Note: the PDK is modified. The flow below ran on IHP SG13G2 with a modified .lib file, in which the cells' delays, pin capacitances and power were randomly rescaled. The results are therefore not those of the original IHP SG13G2. The other PDK files (.lef, .gds, wire RC) are unchanged.

`config.mk`:
```
export PLATFORM = ihp-sg13g2
export DESIGN_NAME = text_ram_write_arbiter
export DESIGN_NICKNAME = d
export VERILOG_FILES = /design/src/rtl/text_pkg.sv /design/src/rtl/rr_arbiter_2.sv /design/src/rtl/text_ram_write_arbiter.sv
export SDC_FILE = /design/constraint.sdc
export NUM_CORES = 1
export LEC_CHECK = 0
export BUFFER_PORTS_ARGS = -buffer_cell sg13g2_buf_4
export CAP_MARGIN = 15
export CORE_ASPECT_RATIO = 0.6
export CORE_MARGIN = 20
export CORE_UTILIZATION = 49
export CTS_BUF_LIST = sg13g2_buf_16
export DETAILED_ROUTE_END_ITERATION = 10
export GPL_TIMING_DRIVEN = 0
export LIB_FILES = /design/modified/sg13g2_stdcell_typ_1p20V_25C.lib
export PLACE_DENSITY = 0.78
export SKIP_LAST_GASP = 1
export SYNTH_ARGS = -nofsm -noshare
export SYNTH_HDL_FRONTEND = slang
export SYNTH_SLANG_ARGS = --single-unit
```
`constraint.sdc`:
```
create_clock -name clk -period 2.38 [get_ports clk]
set_input_delay 0.119 -clock clk [delete_from_list [all_inputs] [get_ports clk]]
set_output_delay 0.119 -clock clk [all_outputs]
set_load 0.01 [all_outputs]
```
`src/rtl/text_pkg.sv`:
```
// Shared geometry and types for the text RAM write path.
// Constants are pre-sized so address/count comparisons stay width-matched.
package text_pkg;

  localparam int TEXT_WIDTH  = 60;
  localparam int TEXT_HEIGHT = 20;
  localparam int TEXT_LEN    = TEXT_WIDTH * TEXT_HEIGHT;
  localparam int TEXT_SZ     = $clog2(TEXT_LEN);

  localparam logic [TEXT_SZ-1:0] TEXT_LEN_ADDR  = TEXT_SZ'(TEXT_LEN);
  localparam logic [TEXT_SZ-1:0] TEXT_LAST_ADDR = TEXT_SZ'(TEXT_LEN - 1);
  localparam logic [TEXT_SZ:0]   TEXT_LEN_CNT   = (TEXT_SZ + 1)'(TEXT_LEN);

  typedef enum logic {IDLE, FILL} fill_state_t;

  // Cell after a, wrapping from the last cell back to cell 0.
  function automatic logic [TEXT_SZ-1:0] text_next_addr(input logic [TEXT_SZ-1:0] a);
    return (a == TEXT_LAST_ADDR) ? '0 : a + 1'b1;
  endfunction

endpackage

```
`src/rtl/rr_arbiter_2.sv`:
```
// Two-requester round-robin arbiter; under contention the requester that did not
// win last time is granted. Grant is combinational, history is registered.
module rr_arbiter_2 (
  input  logic       clk,
  input  logic       reset_n,
  input  logic [1:0] req,
  output logic [1:0] gnt
);

  logic last_q;
  logic last_d;

  always_comb begin
    gnt    = 2'b00;
    last_d = last_q;
    case (req)
      2'b01:   gnt = 2'b01;
      2'b10:   gnt = 2'b10;
      2'b11:   gnt = last_q ? 2'b01 : 2'b10;
      default: gnt = 2'b00;
    endcase
    // History only moves on a real grant.
    if (gnt[0]) begin
      last_d = 1'b0;
    end else if (gnt[1]) begin
      last_d = 1'b1;
    end
  end

  // Requester 1 is treated as last winner so requester 0 wins the first contention.
  always_ff @(posedge clk or negedge reset_n) begin
    if (!reset_n) begin
      last_q <= 1'b1;
    end else begin
      last_q <= last_d;
    end
  end

endmodule

```
`src/rtl/text_ram_write_arbiter.sv`:
```
// Owns the text RAM write port, sharing it between single host writes and a
// run-length fill engine; all write-port and handshake outputs are registered.
module text_ram_write_arbiter
  import text_pkg::*;
(
  input  logic               clk,
  input  logic               reset_n,
  input  logic               host_req,
  input  logic [TEXT_SZ-1:0] host_addr,
  input  logic [7:0]         host_data,
  output logic               host_ack,
  output logic               host_err,
  input  logic               fill_start,
  input  logic [TEXT_SZ-1:0] fill_addr,
  input  logic [TEXT_SZ:0]   fill_count,
  input  logic [7:0]         fill_char,
  output logic               fill_busy,
  output logic               fill_done,
  output logic               text_wr_ena,
  output logic [TEXT_SZ-1:0] text_wr_addr,
  output logic [7:0]         text_wr_data
);

  fill_state_t        state_q, state_d;
  logic [TEXT_SZ-1:0] cur_addr_q, cur_addr_d;
  logic [TEXT_SZ:0]   remaining_q, remaining_d;
  logic [7:0]         char_q, char_d;

  logic               wr_ena_q, wr_ena_d;
  logic [TEXT_SZ-1:0] wr_addr_q, wr_addr_d;
  logic [7:0]         wr_data_q, wr_data_d;
  logic               host_ack_q, host_ack_d;
  logic               host_err_q, host_err_d;
  logic               fill_done_q, fill_done_d;
  logic               fill_busy_q, fill_busy_d;

  logic               start_ok;
  logic [TEXT_SZ-1:0] start_addr;
  logic [TEXT_SZ:0]   start_cnt;
  logic               fill_active;
  logic [TEXT_SZ-1:0] eff_addr;
  logic [TEXT_SZ:0]   eff_rem;
  logic [TEXT_SZ:0]   rem_dec;
  logic [7:0]         eff_char;
  logic               host_elig;
  logic [1:0]         req;
  logic [1:0]         gnt;

  // A fill start competes for the port in the very cycle it arrives, using the
  // raw (clamped/saturated) inputs; afterwards the latched counters take over.
  assign start_ok    = (state_q == IDLE) && fill_start;
  assign start_addr  = (fill_addr >= TEXT_LEN_ADDR) ? '0 : fill_addr;
  assign start_cnt   = (fill_count > TEXT_LEN_CNT) ? TEXT_LEN_CNT : fill_count;
  assign fill_active = (state_q == FILL) || (start_ok && (start_cnt != '0));
  assign eff_addr    = (state_q == FILL) ? cur_addr_q  : start_addr;
  assign eff_rem     = (state_q == FILL) ? remaining_q : start_cnt;
  assign eff_char    = (state_q == FILL) ? char_q      : fill_char;
  assign rem_dec     = eff_rem - 1'b1;

  // While ack is showing, host_req still belongs to the request just served.
  assign host_elig   = host_req && !host_ack_q;
  assign req         = {fill_active, host_elig};

  rr_arbiter_2 u_arb (
    .clk     (clk),
    .reset_n (reset_n),
    .req     (req),
    .gnt     (gnt)
  );

  always_comb begin
    state_d     = state_q;
    cur_addr_d  = cur_addr_q;
    remaining_d = remaining_q;
    char_d      = char_q;
    wr_ena_d    = 1'b0;
    wr_addr_d   = wr_addr_q;
    wr_data_d   = wr_data_q;
    host_ack_d  = 1'b0;
    host_err_d  = 1'b0;
    fill_done_d = 1'b0;
    fill_busy_d = 1'b0;

    if (start_ok) begin
      char_d = fill_char;
      if (start_cnt == '0) begin
        fill_done_d = 1'b1;
      end
    end

    if (fill_active) begin
      state_d     = FILL;
      cur_addr_d  = eff_addr;
      remaining_d = eff_rem;
      fill_busy_d = 1'b1;
    end

    if (gnt[0]) begin
      host_ack_d = 1'b1;
      if (host_addr >= TEXT_LEN_ADDR) begin
        host_err_d = 1'b1;
      end else begin
        wr_ena_d  = 1'b1;
        wr_addr_d = host_addr;
        wr_data_d = host_data;
      end
    end else if (gnt[1]) begin
      wr_ena_d    = 1'b1;
      wr_addr_d   = eff_addr;
      wr_data_d   = eff_char;
      cur_addr_d  = text_next_addr(eff_addr);
      remaining_d = rem_dec;
      if (rem_dec == '0) begin
        state_d     = IDLE;
        fill_done_d = 1'b1;
      end
    end
  end

  always_ff @(posedge clk or negedge reset_n) begin
    if (!reset_n) begin
      state_q     <= IDLE;
      cur_addr_q  <= '0;
      remaining_q <= '0;
      char_q      <= '0;
      wr_ena_q    <= 1'b0;
      wr_addr_q   <= '0;
      wr_data_q   <= '0;
      host_ack_q  <= 1'b0;
      host_err_q  <= 1'b0;
      fill_done_q <= 1'b0;
      fill_busy_q <= 1'b0;
    end else begin
      state_q     <= state_d;
      cur_addr_q  <= cur_addr_d;
      remaining_q <= remaining_d;
      char_q      <= char_d;
      wr_ena_q    <= wr_ena_d;
      wr_addr_q   <= wr_addr_d;
      wr_data_q   <= wr_data_d;
      host_ack_q  <= host_ack_d;
      host_err_q  <= host_err_d;
      fill_done_q <= fill_done_d;
      fill_busy_q <= fill_busy_d;
    end
  end

  assign host_ack     = host_ack_q;
  assign host_err     = host_err_q;
  assign fill_busy    = fill_busy_q;
  assign fill_done    = fill_done_q;
  assign text_wr_ena  = wr_ena_q;
  assign text_wr_addr = wr_addr_q;
  assign text_wr_data = wr_data_q;

endmodule

```
`ihp-sg13g2_excerpts/config.mk`:
```
# Excerpt of ihp-sg13g2/config.mk
# A value set with ?= is a default, which the design's own settings replace.
export DONT_USE_CELLS += \
sg13g2_lgcp_1 \
sg13g2_sighold \
sg13g2_slgcp_1 \
sg13g2_dfrbp_2
export IO_PLACER_V ?= Metal2
export IO_PLACER_H ?= Metal3
export CORE_MARGIN ?= 17.5
export PLACE_DENSITY ?= 0.65
export MIN_ROUTING_LAYER    ?= Metal2
export MAX_ROUTING_LAYER    ?= Metal5
```
`ihp-sg13g2_excerpts/tech.lef`:
```
# Excerpt of ihp-sg13g2/lef/sg13g2_tech.lef
LAYER Metal1
  TYPE ROUTING ;
  DIRECTION HORIZONTAL ;
  PITCH 0.42 ;
  WIDTH 0.16 ;
END Metal1
LAYER Metal2
  TYPE ROUTING ;
  DIRECTION VERTICAL ;
  PITCH 0.48 ;
  WIDTH 0.20 ;
END Metal2
LAYER Metal3
  TYPE ROUTING ;
  DIRECTION HORIZONTAL ;
  PITCH 0.42 ;
  WIDTH 0.20 ;
END Metal3
LAYER Metal4
  TYPE ROUTING ;
  DIRECTION VERTICAL ;
  PITCH 0.48 ;
  WIDTH 0.20 ;
END Metal4
LAYER Metal5
  TYPE ROUTING ;
  DIRECTION HORIZONTAL ;
  PITCH 0.42 ;
  WIDTH 0.20 ;
END Metal5
# Excerpt of ihp-sg13g2/lef/sg13g2_stdcell.lef
SITE CoreSite
  CLASS CORE ;
  SIZE 0.48 BY 3.78 ;
END CoreSite
```
`ihp-sg13g2_excerpts/setRC.tcl`:
```
# Excerpt of ihp-sg13g2/setRC.tcl
# kohm/um and pF/um, for estimates until the routed wires are extracted.
set_layer_rc -layer Metal2 -resistance 2.53519E-03 -capacitance 1.69121E-04
set_layer_rc -layer Metal3 -resistance 1.54329E-03 -capacitance 1.82832E-04
set_layer_rc -layer Metal4 -resistance 6.31424E-04 -capacitance 1.66454E-04
set_layer_rc -layer Metal5 -resistance 6.84051E-04 -capacitance 8.57431E-05
set_wire_rc -signal -resistance 2.07259E-03 -capacitance 1.73072E-04
set_wire_rc -clock -resistance 2.48603E-03 -capacitance 1.44812E-04
```
`ihp-sg13g2_excerpts/modified/cells.lib`:
```
/* modified .lib: these are not the original PDK's values */
/* Excerpt of the modified library that the flow read. Cells: for some kinds of gate, the type with
   the most instances after synthesis of the first run. Some cells of the worst setup path after
   synthesis of the first run are included. Some of that path's arcs have their delay table, with
   only the index points near the path's slews and loads. Of an arc's conditions, only those that
   set its delay on the path are kept. The other tables are samples, cut to their first index
   points. Everything else is left out. */
/* /design/modified/sg13g2_stdcell_typ_1p20V_25C.lib (modified) */
library (sg13g2_stdcell_typ_1p20V_25C) {
  delay_model : table_lookup;
  capacitive_load_unit (1,pf);
  leakage_power_unit : "1pW";
  time_unit : "1ns";
  voltage_unit : "1V";
  nom_voltage : 1.2;
  power_lut_template (POWER_7x7ds1) {
    variable_1 : input_transition_time;
    variable_2 : total_output_net_capacitance;
  }
  lu_table_template (TIMING_DELAY_7x7ds1) {
    variable_1 : input_net_transition;
    variable_2 : total_output_net_capacitance;
  }
  power_lut_template (passive_POWER_7x1ds1) {
    variable_1 : input_transition_time;
  }
  cell (sg13g2_a21oi_1) {
    area : 9.072;
    cell_leakage_power : 120.201;
    pin (Y) {
      direction : "output";
      function : "!((A1*A2)+B1)";
      max_capacitance : 0.3;
      internal_power () {
        related_pin : "B1";
        rise_power (POWER_7x7ds1) {
          index_1 ("0.0186, 0.0966");
          index_2 ("0.001, 0.0234");
          values ( \
            "0.00191816, 0.00230087", \
            "0.00186732, 0.00208801" \
          );
        }
      }
    }
    pin (A1) {
      direction : "input";
      capacitance : 0.00286322;
      rise_capacitance : 0.00283662;
      fall_capacitance : 0.00288982;
    }
    pin (A2) {
      direction : "input";
      capacitance : 0.00289702;
      rise_capacitance : 0.00294103;
      fall_capacitance : 0.002853;
    }
    pin (B1) {
      direction : "input";
      capacitance : 0.00273438;
      rise_capacitance : 0.00280136;
      fall_capacitance : 0.0026674;
    }
  }
  cell (sg13g2_a22oi_1) {
    area : 10.8486;
    pin (Y) {
      direction : "output";
      function : "!((A1*A2)+(B1*B2))";
      max_capacitance : 0.3;
      timing () {
        related_pin : "A2";
        timing_sense : negative_unate;
        timing_type : combinational;
        when : "(A1 * B1)";
        cell_rise (TIMING_DELAY_7x7ds1) {
          index_1 ("0.0186, 0.0966");
          index_2 ("0.001, 0.0234");
          values ( \
            "0.0816506, 0.255586", \
            "0.121611, 0.300515" \
          );
        }
      }
    }
    pin (A1) {
      direction : "input";
      capacitance : 0.00294843;
      rise_capacitance : 0.00292654;
      fall_capacitance : 0.00297032;
    }
    pin (A2) {
      direction : "input";
      capacitance : 0.00294091;
      rise_capacitance : 0.00298971;
      fall_capacitance : 0.00289211;
    }
    pin (B1) {
      direction : "input";
      capacitance : 0.00288598;
      rise_capacitance : 0.0030163;
      fall_capacitance : 0.00275567;
    }
    pin (B2) {
      direction : "input";
      capacitance : 0.00286462;
      rise_capacitance : 0.00292485;
      fall_capacitance : 0.0028044;
    }
  }
  cell (sg13g2_and2_1) {
    area : 9.072;
    cell_leakage_power : 295.862;
    pin (X) {
      direction : "output";
      function : "(A*B)";
      max_capacitance : 0.3;
      timing () {
        related_pin : "A";
        timing_sense : positive_unate;
        timing_type : combinational;
        cell_rise (TIMING_DELAY_7x7ds1) {
          index_1 ("0.0186, 0.0966, 0.174");
          index_2 ("0.001, 0.0234, 0.039");
          values ( \
            "0.100109, 0.203974, 0.269965", \
            "0.148716, 0.25405, 0.319927", \
            "0.180613, 0.287194, 0.353412" \
          );
        }
      }
    }
    pin (A) {
      direction : "input";
      capacitance : 0.0019832;
      rise_capacitance : 0.00198461;
      fall_capacitance : 0.00198178;
    }
    pin (B) {
      direction : "input";
      capacitance : 0.00197817;
      rise_capacitance : 0.00201981;
      fall_capacitance : 0.00193654;
    }
  }
  cell (sg13g2_buf_1) {
    area : 7.2576;
    cell_leakage_power : 138.999;
    pin (X) {
      direction : "output";
      function : "A";
      max_capacitance : 0.3;
    }
    pin (A) {
      direction : "input";
      capacitance : 0.002535;
      rise_capacitance : 0.00256786;
      fall_capacitance : 0.00250214;
    }
  }
  cell (sg13g2_buf_2) {
    area : 9.072;
    pin (X) {
      direction : "output";
      function : "A";
      max_capacitance : 0.6;
      timing () {
        related_pin : "A";
        timing_sense : positive_unate;
        timing_type : combinational;
        cell_rise (TIMING_DELAY_7x7ds1) {
          index_1 ("0.0186, 0.0966, 0.174");
          index_2 ("0.001, 0.0468");
          values ( \
            "0.0571897, 0.128726", \
            "0.0953786, 0.168017", \
            "0.120088, 0.194238" \
          );
        }
      }
    }
    pin (A) {
      direction : "input";
      capacitance : 0.00293357;
      rise_capacitance : 0.00298256;
      fall_capacitance : 0.00288458;
    }
  }
  cell (sg13g2_dfrbpq_1) {
    area : 48.9888;
    cell_leakage_power : 842.351;
    pin (Q) {
      direction : "output";
      function : "IQ";
      max_capacitance : 0.3;
      timing () {
        related_pin : "CLK";
        timing_sense : non_unate;
        timing_type : rising_edge;
        cell_rise (TIMING_DELAY_7x7ds1) {
          index_1 ("0.0186, 0.0966, 0.174");
          index_2 ("0.001, 0.0234");
          values ( \
            "0.182885, 0.259221", \
            "0.226843, 0.303851", \
            "0.256876, 0.333742" \
          );
        }
      }
    }
    pin (CLK) {
      direction : "input";
      capacitance : 0.00224344;
      rise_capacitance : 0.00240517;
      fall_capacitance : 0.00205475;
      internal_power () {
        rise_power (passive_POWER_7x1ds1) {
          index_1 ("0.0186, 0.0966");
          values ( \
            "0.00662808, 0.0063963" \
          );
        }
      }
    }
    pin (D) {
      direction : "input";
      capacitance : 0.00114989;
      rise_capacitance : 0.00114172;
      fall_capacitance : 0.00115807;
    }
    pin (RESET_B) {
      direction : "input";
      capacitance : 0.00412019;
      rise_capacitance : 0.00412824;
      fall_capacitance : 0.00411349;
    }
    ff (IQ,IQN) {
      clear : "RESET_B'";
      clocked_on : "CLK";
      next_state : "D";
    }
  }
  cell (sg13g2_inv_1) {
    area : 5.4432;
    cell_leakage_power : 115.926;
    pin (Y) {
      direction : "output";
      function : "!(A)";
      max_capacitance : 0.3;
      timing () {
        related_pin : "A";
        timing_sense : negative_unate;
        timing_type : combinational;
        cell_rise (TIMING_DELAY_7x7ds1) {
          index_1 ("0.0186, 0.0966");
          index_2 ("0.001, 0.0234, 0.039");
          values ( \
            "0.0366052, 0.151116, 0.228084", \
            "0.0709035, 0.226735, 0.306769" \
          );
        }
      }
    }
    pin (A) {
      direction : "input";
      capacitance : 0.00240866;
      rise_capacitance : 0.00245213;
      fall_capacitance : 0.0023652;
    }
  }
  cell (sg13g2_mux2_1) {
    area : 18.144;
    cell_leakage_power : 445.874;
    pin (X) {
      direction : "output";
      function : "(!S*A0)+(S*A1)";
      max_capacitance : 0.3;
      timing () {
        related_pin : "A0";
        timing_sense : positive_unate;
        timing_type : combinational;
        cell_rise (TIMING_DELAY_7x7ds1) {
          index_1 ("0.0186, 0.0966");
          index_2 ("0.001, 0.0234");
          values ( \
            "0.150082, 0.284237", \
            "0.217546, 0.352333" \
          );
        }
      }
      internal_power () {
        related_pin : "S";
        rise_power (POWER_7x7ds1) {
          index_1 ("0.0186, 0.0966, 0.174");
          index_2 ("0.001, 0.0234, 0.039");
          values ( \
            "0.00571837, 0.00595814, 0.00597547", \
            "0.00566082, 0.00588844, 0.00592523", \
            "0.00564116, 0.00582418, 0.00586299" \
          );
        }
      }
    }
    pin (A0) {
      direction : "input";
      capacitance : 0.00244688;
      rise_capacitance : 0.00248425;
      fall_capacitance : 0.00240951;
    }
    pin (A1) {
      direction : "input";
      capacitance : 0.00253846;
      rise_capacitance : 0.00257567;
      fall_capacitance : 0.00250124;
    }
    pin (S) {
      direction : "input";
      capacitance : 0.00444427;
      rise_capacitance : 0.004485;
      fall_capacitance : 0.00440355;
    }
  }
  cell (sg13g2_nand2_1) {
    area : 7.2576;
    cell_leakage_power : 109.682;
    pin (Y) {
      direction : "output";
      function : "!(A*B)";
      max_capacitance : 0.3;
    }
    pin (A) {
      direction : "input";
      capacitance : 0.00303023;
      rise_capacitance : 0.00307402;
      fall_capacitance : 0.00298643;
    }
    pin (B) {
      direction : "input";
      capacitance : 0.00312703;
      rise_capacitance : 0.00325083;
      fall_capacitance : 0.00300321;
    }
  }
  cell (sg13g2_nand3_1) {
    area : 9.072;
    pin (Y) {
      direction : "output";
      function : "!(A*B*C)";
      max_capacitance : 0.3;
      timing () {
        related_pin : "A";
        timing_sense : negative_unate;
        timing_type : combinational;
        cell_fall (TIMING_DELAY_7x7ds1) {
          index_1 ("0.0186, 0.0966");
          index_2 ("0.001, 0.0234, 0.039");
          values ( \
            "0.0733624, 0.301006, 0.456421", \
            "0.115932, 0.362525, 0.518826" \
          );
        }
      }
    }
    pin (A) {
      direction : "input";
      capacitance : 0.00302376;
      rise_capacitance : 0.00306153;
      fall_capacitance : 0.00298599;
    }
    pin (B) {
      direction : "input";
      capacitance : 0.00315996;
      rise_capacitance : 0.00327066;
      fall_capacitance : 0.00304927;
    }
    pin (C) {
      direction : "input";
      capacitance : 0.00312813;
      rise_capacitance : 0.00325526;
      fall_capacitance : 0.00300099;
    }
  }
  cell (sg13g2_nor2_1) {
    area : 7.2576;
    cell_leakage_power : 116.922;
    pin (Y) {
      direction : "output";
      function : "!(A+B)";
      max_capacitance : 0.3;
    }
    pin (A) {
      direction : "input";
      capacitance : 0.00264539;
      rise_capacitance : 0.0026206;
      fall_capacitance : 0.00267019;
    }
    pin (B) {
      direction : "input";
      capacitance : 0.00253958;
      rise_capacitance : 0.00260371;
      fall_capacitance : 0.00247545;
    }
  }
  cell (sg13g2_nor4_1) {
    area : 10.8864;
    pin (Y) {
      direction : "output";
      function : "!(A+B+C+D)";
      max_capacitance : 0.3;
      timing () {
        related_pin : "B";
        timing_sense : negative_unate;
        timing_type : combinational;
        cell_rise (TIMING_DELAY_7x7ds1) {
          index_1 ("0.0966, 0.174, 0.3294");
          index_2 ("0.001, 0.0234, 0.039");
          values ( \
            "0.242142, 0.71931, 1.04655", \
            "0.271975, 0.756698, 1.08462", \
            "0.314056, 0.828068, 1.15755" \
          );
        }
      }
    }
    pin (A) {
      direction : "input";
      capacitance : 0.00259847;
      rise_capacitance : 0.00256859;
      fall_capacitance : 0.00262835;
    }
    pin (B) {
      direction : "input";
      capacitance : 0.00261261;
      rise_capacitance : 0.00260467;
      fall_capacitance : 0.00262054;
    }
    pin (C) {
      direction : "input";
      capacitance : 0.00258593;
      rise_capacitance : 0.00259797;
      fall_capacitance : 0.00257388;
    }
    pin (D) {
      direction : "input";
      capacitance : 0.00246435;
      rise_capacitance : 0.00254428;
      fall_capacitance : 0.00238444;
    }
  }
  cell (sg13g2_o21ai_1) {
    area : 9.072;
    cell_leakage_power : 257.079;
    pin (Y) {
      direction : "output";
      function : "!((A1+A2)*B1)";
      max_capacitance : 0.3;
      timing () {
        related_pin : "A1";
        timing_sense : negative_unate;
        timing_type : combinational;
        cell_rise (TIMING_DELAY_7x7ds1) {
          index_1 ("0.0186, 0.0966");
          index_2 ("0.001, 0.0234, 0.039");
          values ( \
            "0.102267, 0.342149, 0.506406", \
            "0.145883, 0.391729, 0.556418" \
          );
        }
      }
    }
    pin (A1) {
      direction : "input";
      capacitance : 0.00249495;
      rise_capacitance : 0.00256349;
      fall_capacitance : 0.0024264;
    }
    pin (A2) {
      direction : "input";
      capacitance : 0.00247204;
      rise_capacitance : 0.00261038;
      fall_capacitance : 0.00233371;
    }
    pin (B1) {
      direction : "input";
      capacitance : 0.00237513;
      rise_capacitance : 0.00244172;
      fall_capacitance : 0.00230853;
    }
  }
  cell (sg13g2_or2_1) {
    area : 9.072;
    cell_leakage_power : 122.938;
    pin (X) {
      direction : "output";
      function : "(A+B)";
      max_capacitance : 0.3;
      timing () {
        related_pin : "A";
        timing_sense : positive_unate;
        timing_type : combinational;
        cell_rise (TIMING_DELAY_7x7ds1) {
          index_1 ("0.0186, 0.0966");
          index_2 ("0.001, 0.0234, 0.039");
          values ( \
            "0.104278, 0.226331, 0.306682", \
            "0.173031, 0.296052, 0.376501" \
          );
        }
      }
    }
    pin (A) {
      direction : "input";
      capacitance : 0.00239469;
      rise_capacitance : 0.00238552;
      fall_capacitance : 0.00240384;
    }
    pin (B) {
      direction : "input";
      capacitance : 0.00222821;
      rise_capacitance : 0.00227849;
      fall_capacitance : 0.00217791;
    }
  }
  cell (sg13g2_xnor2_1) {
    area : 14.5152;
    cell_leakage_power : 432.383;
    pin (Y) {
      direction : "output";
      function : "!(A^B)";
      max_capacitance : 0.3;
      timing () {
        related_pin : "A";
        timing_sense : positive_unate;
        timing_type : combinational;
        when : "B";
        cell_rise (TIMING_DELAY_7x7ds1) {
          index_1 ("0.0966, 0.174, 0.3294, 0.6408");
          index_2 ("0.001, 0.0234");
          values ( \
            "0.123653, 0.205719", \
            "0.148875, 0.232263", \
            "0.185329, 0.271352", \
            "0.235701, 0.330129" \
          );
        }
      }
    }
    pin (A) {
      direction : "input";
      capacitance : 0.00601532;
      rise_capacitance : 0.00605083;
      fall_capacitance : 0.0059798;
    }
    pin (B) {
      direction : "input";
      capacitance : 0.00544449;
      rise_capacitance : 0.00546728;
      fall_capacitance : 0.0054217;
    }
  }
}
```
(results with the modified .lib)
-- Cells and area after synthesis of the first run, for the excerpt's cell types
- instances and area (library cell ; count ; area (um2)):
    dfrbpq_1 ; 57 ; 2792.4
    a21oi_1 ; 55 ; 499.0
    nand2_1 ; 50 ; 362.9
    o21ai_1 ; 46 ; 417.3
    nor2_1 ; 45 ; 326.6
    mux2_1 ; 26 ; 471.7
    a22oi_1 ; 18 ; 195.3
    buf_1 ; 18 ; 130.6
    inv_1 ; 17 ; 92.5
    and2_1 ; 14 ; 127.0
    xnor2_1 ; 11 ; 159.7
    nand3_1 ; 11 ; 99.8
    nor4_1 ; 4 ; 43.5
    buf_2 ; 4 ; 36.3
    or2_1 ; 4 ; 36.3
    other types (18) ; 69 ; 814.7
    total ; 449 ; 6605.6

-- Cell delays on the worst setup path before layout of the first run
No wires, ideal clock.
- path kind: reg-to-reg
- launch clock arrival: 0.0000 ns
- arc by arc (library cell ; pins ; edge in and out ; input slew (ns) ; fanout ; output load (pF) ; cell delay (ns)):
    dfrbpq_1 ; CLK->Q ; rise->rise ; 0.0000 ; 1 ; 0.0030 ; 0.1791
    buf_2 ; A->X ; rise->rise ; 0.0290 ; 7 ; 0.0218 ; 0.0948
    buf_4 ; A->X ; rise->rise ; 0.0567 ; 10 ; 0.0333 ; 0.1202
    buf_4 ; A->X ; rise->rise ; 0.0520 ; 10 ; 0.0311 ; 0.1157
    nand3_1 ; A->Y ; rise->fall ; 0.0498 ; 1 ; 0.0028 ; 0.1088
    a22oi_1 ; B1->Y ; fall->rise ; 0.0888 ; 2 ; 0.0053 ; 0.1474
    nand4_1 ; D->Y ; rise->fall ; 0.1234 ; 3 ; 0.0105 ; 0.3219
    nor4_1 ; B->Y ; fall->rise ; 0.2756 ; 1 ; 0.0060 ; 0.4131
    xnor2_1 ; A->Y ; rise->rise ; 0.3216 ; 1 ; 0.0032 ; 0.1921
    nand2_1 ; B->Y ; rise->fall ; 0.1086 ; 1 ; 0.0029 ; 0.1186
    a22oi_1 ; A2->Y ; fall->rise ; 0.0789 ; 1 ; 0.0011 ; 0.1137
- arrival time: 1.9255 ns
- required time: 2.2226 ns
- setup slack: 0.2971 ns

(results with the modified .lib)
==> results of run 1 <==
## where the power goes
| part | internal (mW) | total, mW | switching [mW] |
|---|---|---|---|
| registers | 1.01 | 1.15 | 0.143 |
| logic | 0.372 | 0.867 | 0.495 |
| clock network | 0.654 | 1.02 | 0.370 |
| total | 2.04 | 3.04 | 1.01 |
## how the worst max path moves through the flow
stage / start / end / slack (ns) / cells after the start
after CTS: state_q / fill_done / -0.003 / 16
after global routing: state_q / remaining_q[10] / -0.14 / 10
after detailed placement: state_q / fill_done / -0.99 / 15
after global placement: state_q / fill_done / -0.43 / 11
final: state_q / remaining_q[10] / 0.001 / 10
after floorplan: state_q / cur_addr_q[10] / 0.30 / 10
## synth_stat cells, types with 2 or more instances
cell type | n | area share
dfrbpq_1 | 57 | 0.42
a21oi_1 | 55 | 0.076
nand2_1 | 50 | 0.055
o21ai_1 | 46 | 0.063
nor2_1 | 45 | 0.049
mux2_1 | 26 | 0.071
a22oi_1 | 18 | 0.030
buf_1 | 18 | 0.020
inv_1 | 17 | 0.014
and2_1 | 14 | 0.019
nand2b_1 | 11 | 0.015
nand3_1 | 11 | 0.015
xnor2_1 | 11 | 0.024
nor3_1 | 9 | 0.012
nand3b_1 | 8 | 0.015
a21o_1 | 7 | 0.013
nor2b_1 | 7 | 0.0096
nand4_1 | 6 | 0.0099
buf_2 | 4 | 0.0055
buf_4 | 4 | 0.0088
nor4_1 | 4 | 0.0066
or2_1 | 4 | 0.0055
a221oi_1 | 3 | 0.0066
xor2_1 | 3 | 0.0066
inv_4 | 2 | 0.0033
or4_1 | 2 | 0.0044
## logic make-up after synthesis
family,after synthesis,share of synthesized area
compound gates,130,0.1905
flops,57,0.4227
simple gates,175,0.2269
xor+xnor,14,0.03076
mux,26,0.07142
buf+inv,47,0.05768
## registers in the layout, indices dropped and copies added, names as in the netlist
signal,count
cur_addr_q,11
text_wr_addr,11
fill_done,1
text_wr_data,8
char_q,8
u_arb.last_q,1
fill_busy,1
remaining_q,12
text_wr_ena,1
host_err,1
host_ack,1
state_q,1
## area by class of cell
| cell class | count | share of cell area |
|---|---|---|
| inverter | 20 | 0.01421 |
| sequential | 57 | 0.2995 |
| clock buffer | 17 | 0.08272 |
| multi-input combinational | 345 | 0.3741 |
| timing repair buffer | 142 | 0.1868 |
| clock inverter | 7 | 0.004087 |
| buffer | 27 | 0.03854 |
## stage by stage
step,setup TNS [ns],setup slack (ns),util
final,0,0.001389,0.7183
after global routing,-0.3265,-0.1431,0.7183
after CTS,-0.003422,-0.003422,0.6896
after detailed placement,-19.82,-0.9893,0.6108
after global placement,-6.522,-0.4327,0.5951
after floorplan,0,0.2971,-
## layer usage
metal	vias up	share of wire	wire length (um)	track usage
Metal5	-	0.0026	46	0
Metal4	7	0.043	755	0.001974
Metal3	144	0.48	8469	0.1678
Metal2	1831	0.47	8239	0.2059
Metal1	1936	-	-	-
## repair_timing
item	CTS	global route
gates resized for setup	23	22
setup buffers	13	25
pin swaps	9	8
setup endpoints to repair	40	24
## worst min-delay path, cell delays in order
cell	delay (ns)
buf_4	0.06
a21oi_1	0.08
o21ai_1	0.08
==> key figures, run 1 <==
CTS
  • Cts hold-fix bufs: 0
  • CTS tree: done
  • Clk Latency, worst-skew pair: 0.22 ns
  • Total CTS buffers: 17
  • CTS H-tree lvls: 4
  • Clock Tree Root: buf_16
  • Clk sink count: 57
  • Max clock buf depth: 2
  • Clk slew on worst S/H paths: around 0.020 ns

Power and ir drop
  • Power Density: 326.6 nW/um2
  • Max VDD drop: 5.155 mV
  • Leakage power: 389.8 nW
  • Design Power: 3.044 mW

Flow run
  • Max cap viols: 0

Min path
  • Cell depth of the worst hold path: 3
  • Hold/Removal Path Class: primary input to flip-flop
  • Worst hold path endpoint: text_wr_data[6]
  • HP Start: host_data[6]

Placed design
  • Area after DPL: 7927 um2
  • Hpwl dp: 13.17 mm
  • Buffers on Ports: 77
  • RePlAce Congestion: 0.5496
  • Dpl cells: 554

Setup path
  • CP peak stage delay: 0.48 ns
  • CP endpoint kind: flip-flop
  • Reg2Reg Depth: 10
  • Buf/Inv on CP: 5
  • Max stage delay cell, worst path: or4_1
  • Required time worst endpoint: 2.44 ns
  • R2r setup slk: 0.001 ns
  • Reg2Reg Launch Point: state_q
  • Critical Path Most Common Cell: buf_2
  • Worst-path fanout max: 8
  • Crit Path Category: flip-flop to flip-flop
  • Kind of cell adding the most delay to the critical path: simple AND/OR/NAND/NOR gates
  • Type of origin of the critical path: flip-flop
  • Data arrival, critical path: 2.44 ns
  • Reg2reg end: remaining_q[10]
  • CP Cell Sequence: buf_8 > buf_2 > buf_1 > mux2_1 > or4_1 > buf_2 > buf_4 > nor4_1 > xnor2_1 > a22oi_1

STA
  • Pins over their fanout limit: 1
  • Skew final: 0.003687 ns
  • RSZ-0062 raised after global routing: true
  • Final Critical Period: 2.379 ns
  • Slew HR: 0.7683
  • Final Max Slew Viols: 0
  • Period utilization: 0.9994
  • Slew @ Worst Pin: about 0.58 ns
  • Final setup viols: 0
  • Hold slack: 0.1567 ns
  • Fmax: 0.4204 GHz
  • Final Hold Fails: 0

Routing
  • Drt first pass iters: 4
  • Vias: 3918
  • Vias/cell: approximately 6.4
  • ANT nets after route: 0
  • WL/cell: 28.47 um
  • DRC: 0
  • Drt first-iter violations: 272
  • Routed WL: 17.51 mm

Floorplan
  • Core Area: between 10000 and 15000 um2
  • Chip Width: 189.9 um
  • FP Rows: 23
  • # IOs: 78
  • Die Footprint: 24680 um2
  • Tapcells inserted: 0
  • Die height: 129.9 um
  • Initial core utilization: 0.5090

Logic synthesis
  • Syn Inst Count: 449
  • Post-synthesis sequential area ratio: 0.4227
  • Syn avg cell area: 14.71 um2
  • Seq cells post-synth: 57
  • Post-Syn Nets: 503
  • Synth Flop Type: dfrbpq_1
  • Synth Warn #: 1
  • Synth unique cells: 33
  • Netlist Area Pre-Place: around 6600 um2

Final layout
  • Fin nets: between 600 and 700
  • Fin area: 9322 um2
  • Layout area overhead: 41.12%
  • Filler Cell Count: 573
  • Share of layout cells above drive strength 1: 0.2228
  • Commonest non-fill, non-tap cells in the layout: buf_4 (80), buf_1 (67), dfrbpq_1 (57)
  • Fin cells: 615
  • Area of the multi-input gates: 3487 um2
  • Storage element area: 2792 um2
  • Antenna cells: 0
  • Most common cell after layout, fill and taps aside: buf_4

Status
  • Failing checks: fanout limit
  • Status: complete, but fails checks

Global routing
  • Global-route wire length before repair: 26.21 mm
  • Largest net degree at the start of global routing: 17
  • Total Routing Usage GR: 0.09297
  • Global route overflow: 0
  • Vias in the first global route: between 3000 and 4000
  • Initial antenna violation count: 0
Power figures use the tool's default switching activity.
==> run 2, diff against run 1 <==
CORE_ASPECT_RATIO = 0.75   (was 0.6)
(results with the modified .lib)
==> run 2 against run 1 <==
  * The flow still finishes with violations (fanout limit)
  * Clock skew up 0.00086 ns
  * Count of clock-buffer cells in the layout is the same
  * Sequential power about the same
  * Core utilization grew 0.26 points
  * Cell area decreased by 2.5%
  * Non-clock buffer count decreased by 23
  * Clock power about the same
  * Worst setup slack gained 0.12 ns
  * Largest cell class unchanged
  * Highest routed layer unchanged
==> key figures, run 2 (synthesis results as in run 1) <==
Status
  • Status: complete, but fails checks (unchanged)
  • Failing checks: fanout limit (unchanged)

Routing
  • ANT nets after route: 0 (unchanged)
  • DRC: 0 (unchanged)
  • Vias: 3918 (unchanged)
  • Routed WL: 17.07 mm (was 17.51 mm)
  • Drt first pass iters: 5 (was 4)
  • Drt first-iter violations: 314 (was 272)
  • WL/cell: 28.84 um (was 28.47 um)
  • Vias/cell: 6.618 (was 6.371)

STA
  • Final Max Slew Viols: 0 (unchanged)
  • Final setup viols: 0 (unchanged)
  • Period utilization: 0.9495 (was 0.9994)
  • Slew HR: 0.7674 (was 0.7683)
  • Final Hold Fails: 0 (unchanged)
  • Pins over their fanout limit: 1 (unchanged)
  • Fmax: 0.4425 GHz (was 0.4204 GHz)
  • Final Critical Period: 2.260 ns (was 2.379 ns)
  • RSZ-0062 raised after global routing: true (unchanged)
  • Hold slack: 0.1614 ns (was 0.1567 ns)
  • Slew @ Worst Pin: 0.5831 ns (was 0.5809 ns)
  • Skew final: 0.004550 ns (was 0.003687 ns)

CTS
  • Max clock buf depth: 2 (unchanged)
  • CTS tree: done (unchanged)
  • Total CTS buffers: 17 (unchanged)
  • CTS H-tree lvls: 4 (unchanged)
  • Clk sink count: 57 (unchanged)
  • Clock Tree Root: buf_16 (unchanged)
  • Clk slew on worst S/H paths: 0.02 ns (about the same)
  • Cts hold-fix bufs: 0 (unchanged)
  • Clk Latency, worst-skew pair: 0.22 ns (about the same)

Global routing
  • Vias in the first global route: 3946 (was 3985)
  • Total Routing Usage GR: 0.09291 (was 0.09297)
  • Initial antenna violation count: 0 (unchanged)
  • Global-route wire length before repair: 25.85 mm (was 26.21 mm)
  • Global route overflow: 0 (unchanged)
  • Largest net degree at the start of global routing: 17 (unchanged)

Final layout
  • Share of layout cells above drive strength 1: 0.2365 (was 0.2228)
  • Layout area overhead: 37.60% (was 41.12%)
  • Most common cell after layout, fill and taps aside: buf_4 (unchanged)
  • Largest Register: remaining_q (unchanged)
  • Commonest non-fill, non-tap cells in the layout: buf_4 (79), dfrbpq_1 (56), a21oi_1 (54) (was buf_4 (80), buf_1 (67), dfrbpq_1 (57))
  • Fin nets: 641 (was 664)
  • Max reg flops: 12 (unchanged)
  • Filler Cell Count: 552 (was 573)
  • Antenna cells: 0 (unchanged)

Flow run
  • Max cap viols: 0 (unchanged)

Power and ir drop
  • Power Density: 329.8 nW/um2 (was 326.6 nW/um2)
  • Leakage power: 378.9 nW (was 389.8 nW)
  • Max VDD drop: 14.12 mV (was 5.155 mV)
  • Design Power: 2.998 mW (was 3.044 mW)

Floorplan
  • Core Area: 12610 um2 (was 12980 um2)
  • # IOs: 78 (unchanged)
  • Tapcells inserted: 0 (unchanged)
  • Chip Width: 174.1 um (was 189.9 um)
  • Die height: 140.6 um (was 129.9 um)
  • Die Footprint: 24470 um2 (was 24680 um2)
  • FP Rows: 25 (was 23)
  • Initial core utilization: 0.5239 (was 0.5090)

Setup path
  • Worst-path fanout max: 8 (unchanged)
  • Crit Path Category: flip-flop to flip-flop (unchanged)
  • Data arrival, critical path: 2.32 ns (was 2.44 ns)
  • Type of origin of the critical path: flip-flop (unchanged)
  • Required time worst endpoint: 2.44 ns (about the same)
  • CP endpoint kind: flip-flop (unchanged)
  • R2r setup slk: 0.12 ns (was 0.001 ns)

Min path
  • Hold/Removal Path Class: primary input to flip-flop (unchanged)

Placed design
  • Hpwl dp: 12.92 mm (was 13.17 mm)
  • Buffers on Ports: 77 (unchanged)
  • RePlAce Congestion: 0.5419 (was 0.5496)
## run 2: cell types whose count changed in the layout (fill, tap and decap cells not counted), moves of 2 or more
| cell | change |
|---|---|
| buf_1 | -21 |
| buf_16 | -4 |
| buf_8 | +4 |
| nor3_1 | -2 |
| nor3_2 | +2 |
## run 2: report_power, final
group	internal (mW)	total, mW	switching [mW]
clock	0.654	1.04	0.384
sequential	1.01	1.15	0.138
combinational	0.344	0.812	0.467
## run 2: worst paths after layout
check | start | endpoint | depth (start not counted)
hold reg to reg | text_wr_data[5] | text_wr_data[5] | 2
hold / removal | host_data[5] | text_wr_data[5] | 3
setup reg to reg | state_q | cur_addr_q[10] | 13
min in group asynchronous | reset_n | text_wr_addr[5] | 2
setup / recovery | state_q | cur_addr_q[10] | 13
max in group asynchronous | reset_n | text_wr_data[1] | 4
## run 2: area by class of cell
cell class	count	area, um2	share of cell area
repair buffers	119	1502	0.1653
inverters	20	132.5	0.01457
flip-flops and latches	57	2794	0.3074
plain buffers	27	335.7	0.03693
clock buffers	17	771.1	0.08483
clock inverters	7	38.10	0.004192
multi-input cells	345	3516	0.3868
## run 2: metrics by stage
step	setup slack [ns]	instances	utilization	area [um2]	TNS, ns
floorplan	0.2971	449	-	6606	0
CTS	0.008288	586	0.7056	8898	0
global route	-0.08483	592	0.7209	9090	-0.1444
global placement	-0.3320	526	0.6125	7724	-5.282
finish	0.1202	592	0.7209	9090	0
detailed placement	-0.9197	554	0.6286	7927	-19.30
## run 2: critical path, stage by stage (launching register included)
cell and delay (ns):
dfrbpq_2 0.22, buf_8 0.09, buf_8 0.08, buf_8 0.08
buf_8 0.08, buf_8 0.08, nand3_1 0.14, a22oi_1 0.23
nand4_1 0.22, buf_1 0.15, nor4_2 0.28, xnor2_1 0.18
nand2_1 0.13, a22oi_1 0.12
## run 2: repair_timing
action                     CTS  global route
gates resized for setup     20            23
pin swaps                   10            13
setup buffers                8             6
setup endpoints to repair   41            28
## run 2: routing by layer
metal / track usage / wire length [um] / vias up
Metal2: 0.2247 / 8165 / 1808
Metal5: 0 / 90 / -
Metal1: - / - / 1887
Metal4: 0.0005656 / 1052 / 11
Metal3: 0.1548 / 7764 / 212
==> run 3, diff against run 2 <==
CORE_UTILIZATION = 25   (was 49)
PLACE_DENSITY = 0.47   (was 0.78)
(results with the modified .lib)
==> run 3 against run 2 <==
  * Worst setup slack worse by 0.021 ns
  * First-iteration DRC count down 41%
  * Cell area up 1.7%
  * The run still ends with fanout limit unresolved
  * Hold slack worse by 0.0016 ns
==> key figures, run 3 (synthesis results as in run 1) <==
Status
  • Status: complete, but fails checks (unchanged)
  • Failing checks: fanout limit (unchanged)

CTS
  • Total CTS buffers: 17 (unchanged)
  • CTS H-tree lvls: 4 (unchanged)
  • CTS tree: done (unchanged)
  • Clk sink count: 57 (unchanged)
  • Clock Tree Root: buf_16 (unchanged)
  • Max clock buf depth: 2 (unchanged)
  • Clk slew on worst S/H paths: 0.02 ns (about the same)
  • Clk Latency, worst-skew pair: 0.23 ns (was 0.22 ns)

STA
  • Fmax: 0.4384 GHz (was 0.4425 GHz)
  • Setup ws final: 0.09906 ns (was 0.1202 ns)
  • Skew final: 0.007313 ns (was 0.004550 ns)
  • Final Hold Fails: 0 (unchanged)
  • Final Max Slew Viols: 0 (unchanged)
  • Slew HR: 0.7233 (was 0.7674)
  • Period utilization: 0.9584 (was 0.9495)
  • Pins over their fanout limit: 1 (unchanged)
  • Hold slack: 0.1598 ns (was 0.1614 ns)
  • Final setup viols: 0 (unchanged)
  • Slew @ Worst Pin: 0.6938 ns (was 0.5831 ns)
  • Final Critical Period: 2.281 ns (was 2.260 ns)

Setup path
  • Worst-path fanout max: 8 (unchanged)
  • Reg2Reg Launch Point: state_q (unchanged)
  • R2r setup slk: 0.1 ns (was 0.12 ns)
  • CP endpoint kind: flip-flop (unchanged)
  • Reg2reg end: remaining_q[6] (was cur_addr_q[10])
  • Crit Path Category: flip-flop to flip-flop (unchanged)
  • Setup crit end: remaining_q[6] (was cur_addr_q[10])
  • Data arrival, critical path: 2.33 ns (was 2.32 ns)
  • CP Launch Point: state_q (unchanged)
  • Reg2Reg Depth: 11 (was 13)
  • Type of origin of the critical path: flip-flop (unchanged)
  • Required time worst endpoint: 2.43 ns (was 2.44 ns)

Final layout
  • Largest Register: remaining_q (unchanged)
  • Antenna cells: 0 (unchanged)
  • Final Util: 0.3629 (was 0.7209)
  • Max reg flops: 12 (unchanged)
  • Commonest non-fill, non-tap cells in the layout: buf_4 (81), dfrbpq_1 (57), a21oi_1 (54) (was buf_4 (79), dfrbpq_1 (56), a21oi_1 (54))
  • Fin cells: 598 (was 592)
  • Fin nets: 647 (was 641)
  • Layout area overhead: 39.93% (was 37.60%)
  • Most common cell after layout, fill and taps aside: buf_4 (unchanged)
  • Share of layout cells above drive strength 1: 0.2375 (was 0.2365)

Placed design
  • Buffers on Ports: 77 (unchanged)
  • RePlAce Congestion: 0.5306 (was 0.5419)
  • Dpl cells: 554 (unchanged)
  • Place WS: -1.021 ns (was -0.9197 ns)
  • Hpwl dp: 14.69 mm (was 12.92 mm)

Floorplan
  • Initial core utilization: 0.2593 (was 0.5239)
  • Die height: 180.8 um (was 140.6 um)
  • Chip Width: 227.7 um (was 174.1 um)
  • Die Footprint: 41160 um2 (was 24470 um2)
  • Tapcells inserted: 0 (unchanged)
  • FP Rows: 36 (was 25)
  • # IOs: 78 (unchanged)
  • Core Area: 25470 um2 (was 12610 um2)

Power and ir drop
  • Design Power: 2.995 mW (was 2.998 mW)
  • Leakage power: 1218 nW (was 378.9 nW)
  • Max VDD drop: 7.758 mV (was 14.12 mV)
  • Power Density: 324.0 nW/um2 (was 329.8 nW/um2)

Global routing
  • Global route overflow: 0 (unchanged)
  • Global-route wire length before repair: 28.27 mm (was 25.85 mm)
  • Initial antenna violation count: 0 (unchanged)
  • Total Routing Usage GR: 0.06127 (was 0.09291)
  • Vias in the first global route: 3980 (was 3946)
  • Largest net degree at the start of global routing: 17 (unchanged)

Flow run
  • Max cap viols: 0 (unchanged)

Routing
  • ANT nets after route: 0 (unchanged)
  • Vias: 3666 (was 3918)
  • DRC: 0 (unchanged)
  • WL/cell: 31.03 um (was 28.84 um)
  • Drt first pass iters: 4 (was 5)
  • Vias/cell: 6.130 (was 6.618)
  • Routed WL: 18.55 mm (was 17.07 mm)
  • Drt first-iter violations: 184 (was 314)

Min path
  • Hold/Removal Path Class: primary input to flip-flop (unchanged)
[run 3: cell count changes in the layout (fill, tap and decap cells not counted), moves of 2 or more]
cell / previous run / this run
buf_8: 9 / 6
buf_1: 46 / 48
buf_4: 79 / 81
buf_16: 18 / 22
[run 3: area by class of cell]
cell class | instances | area [um2]
sequential | 57 | 2792
clock inverter | 7 | 38.10
clock buffer | 17 | 771.1
inverter | 20 | 132.5
multi-input combinational | 345 | 3509
buffer | 27 | 357.4
timing repair buffer | 125 | 1644
fill | 1656 | 16230
[run 3: worst min path at each step]
stage                     slack [ns]              end       startpoint  cells past startpoint
after floorplan                 0.23        char_q[0]          reset_n                      0
after global placement          0.37  text_wr_data[1]  text_wr_data[1]                      2
after detailed placement        0.37   remaining_q[7]   remaining_q[7]                      2
after CTS                       0.15  text_wr_data[5]     host_data[5]                      3
after global routing            0.17  text_wr_data[6]     host_data[6]                      3
final                           0.16        fill_done       fill_start                      3
[run 3: worst max-delay path, cell delays in order, from the launching register on]
cell,delay [ns]
dfrbpq_1,0.21
buf_8,0.10
buf_16,0.08
buf_16,0.08
nor3_1,0.24
a21oi_1,0.13
or4_1,0.40
buf_1,0.11
buf_2,0.13
a21o_1,0.19
mux2_1,0.27
o21ai_1,0.17
[run 3: through the flow]
stage / TNS [ns] / instance area (um2)
after detailed placement: -26.59 / 7927
after global placement: -12.19 / 7724
after floorplan: 0 / 6606
after CTS: 0 / 8985
after global routing: -0.01671 / 9244
final: 0 / 9244
[run 3: routing by layer]
layer | global-route usage | vias up | share of wire | wire length [um]
Metal5 | 0 | - | 0.0025 | 46
Metal1 | - | 1909 | - | -
Metal4 | 0 | 2 | 0.015 | 282
Metal2 | 0.1380 | 1691 | 0.49 | 9060
Metal3 | 0.1095 | 64 | 0.49 | 9164
[run 3: what timing repair did]
item,in CTS,in global routing
setup buffers,16,6
endpoints found under the setup margin,45,25
pin swaps,10,9
hold buffers,0,0
gates resized for setup,25,25
[run 3: power by group]
group	total (mW)	switching, mW	internal [mW]
clock	1.04	0.387	0.654
combinational	0.807	0.457	0.350
sequential	1.15	0.136	1.01
